===== src/rtl/fp_div.sv =====
// IEEE-754 single-precision divider: result = dataA / dataB.
// Iterative radix-2 restoring divide, start/done handshake, one op in flight.
//   clock  : rising-edge clock
//   reset  : synchronous, active-high
//   start  : operand valid, sampled only in IDLE
//   dataA  : dividend, captured on accepted start
//   dataB  : divisor, captured on accepted start
//   busy   : high in DIV and ROUND
//   done   : one-cycle pulse, result valid
//   result : quotient, held until next done
module fp_div #(
    parameter logic [31:0] NAN_VALUE = 32'h7f800001,
    parameter int          QBITS     = 26
) (
    input  logic        clock,
    input  logic        reset,
    input  logic        start,
    input  logic [31:0] dataA,
    input  logic [31:0] dataB,
    output logic        busy,
    output logic        done,
    output logic [31:0] result
);

    localparam int CW = $clog2(QBITS);
    localparam logic [CW-1:0] LAST = CW'(QBITS - 1);

    typedef enum logic [1:0] {IDLE, DIV, ROUND, DONE} state_t;
    typedef enum logic [1:0] {K_NORM, K_NAN, K_INF, K_ZERO} kind_t;

    state_t             state;
    kind_t              kind;
    logic [CW-1:0]      cnt;
    logic [24:0]        rem;
    logic [23:0]        mb;
    logic [QBITS-1:0]   q;
    logic               sgn;
    logic signed [9:0]  exp_d;

    // operand classification at capture
    logic [7:0] ea, eb;
    logic       a_nan, a_inf, a_zero;
    logic       b_nan, b_inf, b_zero;
    kind_t      kind_n;

    assign ea     = dataA[30:23];
    assign eb     = dataB[30:23];
    assign a_nan  = (ea == 8'hff) && (dataA[22:0] != 23'd0);
    assign a_inf  = (ea == 8'hff) && (dataA[22:0] == 23'd0);
    assign a_zero = (ea == 8'h00);
    assign b_nan  = (eb == 8'hff) && (dataB[22:0] != 23'd0);
    assign b_inf  = (eb == 8'hff) && (dataB[22:0] == 23'd0);
    assign b_zero = (eb == 8'h00);

    always_comb begin
        kind_n = K_NORM;
        if (a_nan || b_nan)
            kind_n = K_NAN;
        else if ((a_inf && b_inf) || (a_zero && b_zero))
            kind_n = K_NAN;
        else if (a_inf || b_zero)
            kind_n = K_INF;
        else if (b_inf || a_zero)
            kind_n = K_ZERO;
    end

    // one restoring step; remainder before the step is < 2*mb
    logic        ge;
    logic [23:0] rsub;

    assign ge   = rem >= {1'b0, mb};
    assign rsub = ge ? 24'(rem - {1'b0, mb}) : rem[23:0];

    // normalise and round-to-nearest-even
    logic               hi, g, st;
    logic [23:0]        mant;
    logic [24:0]        sum;
    logic [22:0]        frac;
    logic signed [9:0]  e0, e1;
    logic [31:0]        norm_res;
    logic [31:0]        rnd_res;

    always_comb begin
        hi   = q[QBITS-1];
        mant = hi ? q[QBITS-1:2] : q[QBITS-2:1];
        g    = hi ? q[1] : q[0];
        st   = hi ? (q[0] | (rem != '0)) : (rem != '0);
        e0   = exp_d + (hi ? 10'sd127 : 10'sd126);
        sum  = {1'b0, mant} + {24'd0, g & (st | mant[0])};
        // on carry-out the sum is exactly 2.0, so the shifted fraction is zero
        frac = sum[24] ? sum[23:1] : sum[22:0];
        e1   = e0 + $signed({9'd0, sum[24]});
        if (e1 >= 10'sd255)
            norm_res = {sgn, 8'hff, 23'd0};
        else if (e1 <= 10'sd0)
            norm_res = {sgn, 31'd0};
        else
            norm_res = {sgn, e1[7:0], frac};
    end

    always_comb begin
        rnd_res = norm_res;
        case (kind)
            K_NAN:   rnd_res = NAN_VALUE;
            K_INF:   rnd_res = {sgn, 8'hff, 23'd0};
            K_ZERO:  rnd_res = {sgn, 31'd0};
            default: rnd_res = norm_res;
        endcase
    end

    always_ff @(posedge clock) begin
        if (reset) begin
            state  <= IDLE;
            busy   <= 1'b0;
            done   <= 1'b0;
            result <= 32'd0;
            cnt    <= '0;
            rem    <= '0;
            mb     <= '0;
            q      <= '0;
            sgn    <= 1'b0;
            exp_d  <= '0;
            kind   <= K_NORM;
        end else begin
            case (state)
                IDLE: begin
                    done <= 1'b0;
                    if (start) begin
                        state <= DIV;
                        busy  <= 1'b1;
                        cnt   <= '0;
                        rem   <= {1'b0, 1'b1, dataA[22:0]};
                        mb    <= {1'b1, dataB[22:0]};
                        q     <= '0;
                        sgn   <= dataA[31] ^ dataB[31];
                        exp_d <= $signed({2'b00, ea}) - $signed({2'b00, eb});
                        kind  <= kind_n;
                    end
                end
                DIV: begin
                    rem <= {rsub, 1'b0};
                    q   <= {q[QBITS-2:0], ge};
                    cnt <= cnt + 1'b1;
                    if (cnt == LAST)
                        state <= ROUND;
                end
                ROUND: begin
                    result <= rnd_res;
                    state  <= DONE;
                    busy   <= 1'b0;
                    done   <= 1'b1;
                end
                default: begin
                    done  <= 1'b0;
                    state <= IDLE;
                end
            endcase
        end
    end

endmodule


===== config.mk =====
export PLATFORM = ihp-sg13g2
export DESIGN_NAME = fp_div
export DESIGN_NICKNAME = d
export VERILOG_FILES = /design/src/rtl/fp_div.sv
export SDC_FILE = /design/constraint.sdc
export NUM_CORES = 1
export LEC_CHECK = 0
export ABC_AREA = 1
export BUFFER_PORTS_ARGS = -buffer_cell sg13g2_buf_2
export CAP_MARGIN = 20
export CORE_ASPECT_RATIO = 2
export CORE_MARGIN = 25
export CORE_UTILIZATION = 40
export DETAILED_ROUTE_END_ITERATION = 6
export HOLD_SLACK_MARGIN = 0.12
export PLACE_DENSITY = 0.6
export SLEW_MARGIN = 15
export SYNTH_ARGS = -nofsm -noshare
export SYNTH_HDL_FRONTEND = slang
export SYNTH_SLANG_ARGS = --single-unit

===== constraint.sdc =====
create_clock -name clock -period 2.8 [get_ports clock]
set_input_delay 0.56 -clock clock [delete_from_list [all_inputs] [get_ports clock]]
set_output_delay 0.56 -clock clock [all_outputs]
set_load 0.02 [all_outputs]

# Word level (Yosys, flattened, before mapping)
# Cells that the tools add are included.
word_totals:
  out_inout_bits: 34
  inputBits: 67
  reg_bits: 129
classes:
  n_bitwise: 4
  n_addsub: 6
  n_eq_ne: 10
  n_reduce_logical: 24
  muxes: 25
  magnitude_cmp: 3
ops:
  columns: ["operator", "count"]
  rows:
  - ["one-hot mux 32 bit (3 select lines)", 1]
  - ["2-to-1 mux 31 bit", 2]
  - ["one-hot mux 26 bit (2 select lines)", 1]
  - ["one-hot mux 25 bit (2 select lines)", 1]
  - ["2-to-1 mux 24 bit", 2]
  - ["zero test 23 bit", 2]
  - ["nonzero test 23 bit", 2]
  - ["2-to-1 mux 26 bit", 1]
  - ["adder 24 x 1 -> 25 bit", 1]
  - [">= comparator 25 x 24 -> 1 bit", 1]
  - ["2-to-1 mux 25 bit", 1]
  - ["nonzero test 25 bit", 1]
  - ["subtractor 24 bit", 1]
  - ["2-to-1 mux 23 bit", 1]
  - ["equality test 8 bit (second input constant)", 2]
  - ["zero test 8 bit", 2]
  - ["2-to-1 mux 2 bit", 6]
  - ["adder 10 x 2 -> 10 bit", 1]
  - ["adder 10 x 8 -> 10 bit", 1]
  - [">= comparator 10 x 9 -> 1 bit (second input constant)", 1]
  - ["<= comparator 10 x 1 -> 1 bit (second input constant)", 1]
  - ["one-hot mux 5 bit (2 select lines)", 1]
  - ["subtractor 8 x 8 -> 9 bit", 1]
  - ["AND reduction 2 bit", 4]
  - ["other kinds (16)", 34]

# Longest topological paths before layout
logic_depth:
  depth_word: 11
  ltp_mapped: 33

# Worst setup path before layout
# Ideal clock, no wire load.
synth_timing:
  path_type: "reg-to-reg"
  from: "register q[25]"
  to: "register result[13]"
  t_arrival_ns: 2.784
  required_time_ns: 2.677
  setup_ns: 0.123
  synth_period_minus_slack_ns: 2.907
  path_stages_with_launch: 28
  setup_slack_ns: -0.107
  path_cell_list: "dfrbpq_1 -> buf_8 -> o21ai_1 -> nor2_1 -> nand2_2 -> nor2_2 -> nor2_2 -> nand2_2 -> nor2_2 -> nand3_1 -> nor3_2 -> nand4_1 -> nor3_2 -> nand4_1 -> buf_4 -> nor3_2 -> nand4_1 -> nand4_1 -> nor3_2 -> nand3_1 -> nand2_2 -> inv_2 -> nor2_2 -> a21oi_2 -> buf_8 -> buf_16 -> nand3_1 -> a21oi_2"
synth_between:
  elab_chain_len: 9
  word_cells_on_any_way: 15
  classes_between: "add/sub (3); order compare (2); mux (8); bitwise (2)"
synth_lines:
  columns: ["item", "line", "source"]
  rows:
  - ["start: declaration", "36", "logic [QBITS-1:0] q;"]
  - ["start signal: assignment", "142", "q <= {q[QBITS-2:0], ge};"]
  - ["2-to-1 mux 1 bit / 2-to-1 mux 24 bit (equally long branches)", "87, 85", null]
  - ["bitwise OR 1 bit", "89", "sum = {1'b0, mant} + {24'd0, g & (st | mant[0])};"]
  - ["bitwise AND 1 bit", "89", null]
  - ["adder 24 x 1 -> 25 bit", "89", null]
  - ["adder 10 x 2 -> 10 bit", "92", "e1 = e0 + $signed({9'd0, sum[24]});"]
  - ["<= comparator 10 x 1 -> 1 bit", "95", "else if (e1 <= 10'sd0)"]
  - ["2-to-1 mux 31 bit", "95", null]
  - ["2-to-1 mux 31 bit (*)", "93", "if (e1 >= 10'sd255)"]
  - ["one-hot mux 32 bit (3 select lines) (*)", "103", "case (kind)"]
  - ["end signal: assignment", "148", "result <= rnd_res;"]
  - ["end: declaration", "22", "output logic [31:0] result"]
# Every way passes the cells marked *; elsewhere a longest branch is shown, timed or not.
# A chain may end at the register's enable or synchronous reset.

# Final worst setup path
layout_timing:
  from: "register q[1]"
  to: "register result[20]"
layout_between:
  elab_chain_len: 9
  word_cells_on_any_way: 12
  classes_between: "add/sub (2); order compare (2); mux (6); bitwise (2)"
layout_lines:
  columns: ["item", "line", "source"]
  rows:
  - ["2-to-1 mux 24 bit", "85", "mant = hi ? q[QBITS-1:2] : q[QBITS-2:1];"]
  - ["bitwise OR 1 bit", "89", null]
  - ["bitwise AND 1 bit", "89", null]
  - ["adder 24 x 1 -> 25 bit (*)", "89", null]
  - ["adder 10 x 2 -> 10 bit", "92", null]
  - ["<= comparator 10 x 1 -> 1 bit", "95", null]
  - ["2-to-1 mux 31 bit", "95", null]
  - ["2-to-1 mux 31 bit (*)", "93", null]
  - ["one-hot mux 32 bit (3 select lines) (*)", "103", null]
# Marks and branches as above.

==> results.toml <==
[run_status]
outcome = "complete, but fails checks"
failed_checks = "fanout limit, setup timing"

[floorplan]
fp-row-count = 71
initial_utilization = 0.407
ios = 101
die_h_um = 321
die_x_um = 186
dieArea_mm2 = 0.0596
n_tap_cell = 0
placeableCoreArea_mm2 = 0.0362

[timing]
layout_setup_ws_ns = -0.0999
maxSlewViolCount = 0
drv_fanout = 1
tightestPinTransition_ns = 0.403
period_needed_ns = 2.90
whs_ns = 0.287
setup_viol = 29
timing.final.crit_share = 1.04
rsz0062_at_grt = "yes"
fmax_mhz = 345
slew_headroom = 0.839
hold_viol_final = 0
finClkSkew_ns = 0.00709

[setup_path]
end_kind = "register"
arrival_ns = 3.14
reg2reg_slack_ns = -0.1
cp_slowest_cell = "dfrbpq_2"
critical_path.max_fanout = 7
startpoint_type = "register"
max_stage_delay_ns = 0.19
reg2regPathDepth = 29
required_ns = 3.04
path_class = "register to register"
r2r_start = "q[1]$_SDFFE_PP0P_"
r2r-end = "result[20]$_SDFFE_PP0P_"

[placement]
dp_hpwl_mm = 27.8
dp_cells = 1405
gp_congestion = 0.526
io_buffers = 100

[hold_path]
min_to = "done$_SDFFE_PP0N_"
worstHoldStart = "done$_SDFFE_PP0N_"
hold_path.class = "register to register"
whs_path_depth = 2

[clocking]
numCtsBuffers = 49
root_buffer = "buf_8"
cts_tree = "built"
clock_latency_ns = 0.37
cts.sinks = 128
ctsHtreeMaxLevel = 5
clk_transition_reported_paths_ns = 0.02
cts.path.max_buffers = 3
ctsHoldBuffers = 0

[synthesis]
synth_flop_cell = "dfrbpq_1"
syn_area_mm2 = 0.0147
synth_cell_types = 32
yosys_warnings = 1
syn_inst = 1102
ys_ff_latch = 128
synth_seq_area_share = 0.426
avgSynthCellArea_um2 = 13.4

[drt]
first_pass_iters = 4
drt-initial-drc-count = 499
ant_nets = 0
wl_mm = 34.8
vias = 8248
viasPerCell = 5.48
drc = 0
avgRoutedWirePerCell_um = 23.1

[global_routing]
grt_util_metal3 = 0.0982
grt_overflow = 0
use_metal2 = 0.227
grt_pass1_vias = 7854
grt_max_degree = 17
grt_pass1_wl_mm = 52.4
grt_busiest_layer = "Metal2"
track_usage = 0.0778
use_metal4 = 0
antenna_found_initial = 0

[cells_and_area]
final_cell_count_no_fill = 1506
nets = 1575
antenna_cells = 0
multi_input_area_mm2 = 0.00738
regArea_mm2 = 0.00628
n_fill_cell = 2168
drive_gt1_frac = 0.165
area_growth_pct = 32.2

[run]
max_cap_viol_count = 0

[pwr]
peakVddDrop_uv = 8860
p_leak_nw = 1140
cellPowerDensity_mw_per_mm2 = 344
## final cells by class
type / instances / share of cell area
Sequential cell: 128 / 0.323
Timing Repair Buffer: 285 / 0.137
Multi-Input combinational cell: 790 / 0.379
Clock buffer: 49 / 0.0773
Inverter: 126 / 0.0356
Tie cell: 128 / 0.0478
## sequential cells by signal, indices dropped and copies added, names as in the netlist
signal	cells
result	32
cnt	5
busy	1
rem	25
exp_d	9
mb	24
kind	2
q	26
state	2
done	1
sgn	1
## cell usage after synthesis (5+ instances only)
library cell,n,area share
buf_1,50,0.025
nor4_1,15,0.011
dfrbpq_1,128,0.43
nand2_1,130,0.064
nand4_1,10,0.0074
xor2_1,14,0.014
nand2_2,5,0.0037
a21oi_1,140,0.086
inv_1,125,0.046
xnor2_1,39,0.038
and2_1,11,0.0068
nand2b_1,23,0.014
o21ai_1,131,0.081
nor2_1,129,0.064
a21oi_2,5,0.0049
nand3b_1,9,0.0078
nor2_2,6,0.0044
nor3_1,7,0.0043
a22oi_1,29,0.021
nand3_1,57,0.035
nor2b_1,20,0.012
## through the flow
stage	worst slack [ns]	utilization	cell area (µm²)	TNS [ns]	power, mW
after floorplan	-0.107	-	15600	-2.01	3.58
after global placement	-0.0293	0.473	17100	-0.265	4.01
after detailed placement	-0.0835	0.473	17100	-1.58	4.02
after CTS	-0.00112	0.521	18900	-0.00112	6.44
after global routing	-0.361	0.537	19500	-11.37	6.97
final	-0.0999	0.537	19500	-1.66	6.68
## what timing repair did
action                                  in CTS  in global routing
endpoints found under the setup margin      29                 55
resized for setup                            8                 68
gates cloned                                 0                  0
pin swaps                                    6                 23
setup buffers                               26                 27
## critical path: cells and delay by family, from the launching register on
kind / cells / cell delay (ns)
AO/OA/AOI/OAI: 3 / 0.30
AND/OR/NAND/NOR: 19 / 1.66
flip-flops: 1 / 0.19
buffers and inverters: 7 / 0.62
## worst max path at each step
stage | from | end | slack, ns | cells after the start
2_1_floorplan | q[25]$_SDFFE_PP0P_ | result[13]$_SDFFE_PP0P_ | -0.11 | 27
3_3_place_gp | q[25]$_SDFFE_PP0P_ | result[24]$_SDFFE_PP0P_ | -0.03 | 25
3_5_place_dp | q[25]$_SDFFE_PP0P_ | result[13]$_SDFFE_PP0P_ | -0.08 | 24
4_1_cts | q[1]$_SDFFE_PP0P_ | result[13]$_SDFFE_PP0P_ | -0.001 | 28
5_1_grt | q[25]$_SDFFE_PP0P_ | result[21]$_SDFFE_PP0P_ | -0.36 | 29
6_report | q[1]$_SDFFE_PP0P_ | result[20]$_SDFFE_PP0P_ | -0.1 | 29
## where the power goes
| group | switching (mW) | internal [mW] |
|---|---|---|
| Sequential | 0.0576 | 2.69 |
| Clock | 0.703 | 1.69 |
| Combinational | 0.857 | 0.684 |
| Total | 1.62 | 5.06 |
## kinds of logic (layout without fill, tap and decap cells)
| family | count (synthesis) | count (layout) | synth area share |
|---|---|---|---|
| AOI/OAI and AO/OA | 308 | 308 | 0.196 |
| xor gates and xnor gates | 53 | 53 | 0.0523 |
| buffers and inverters | 183 | 460 | 0.0829 |
| DFF | 128 | 128 | 0.426 |
| muxes | 1 | 1 | 0.00123 |
| other | 1 | 128 | 0.000493 |
| and+or+nand+nor | 428 | 428 | 0.241 |
## cells in the final DEF (no fill, tap or decap)
cell,n
buf_16,19
inv_1,122
or2_1,1
xor2_1,14
nor2b_1,20
nor4_1,15
a21o_1,2
nand2b_1,23
o21ai_1,131
inv_2,4
buf_2,112
nand3_1,57
xnor2_1,39
tiehi,128
dfrbpq_2,5
a221oi_1,1
buf_1,151
nand2_1,110
mux2_1,1
buf_8,49
or4_1,1
nand2_2,25
and2_1,11
a21oi_1,127
nand4_1,10
nor3_2,4
buf_4,3
nor2_2,10
nor2_1,125
a21oi_2,18
nand3b_1,9
nor3_1,7
a22oi_1,29
dfrbpq_1,123
## layer usage
layer / part of all wire / wire [µm] / up-vias
Metal5: 0.00032 / 11 / -
Metal4: 0.045 / 1560 / 4
Metal3: 0.36 / 12400 / 204
Metal2: 0.60 / 20800 / 3604
Metal1: - / - / 4436
(Power assumes the default switching activity.)
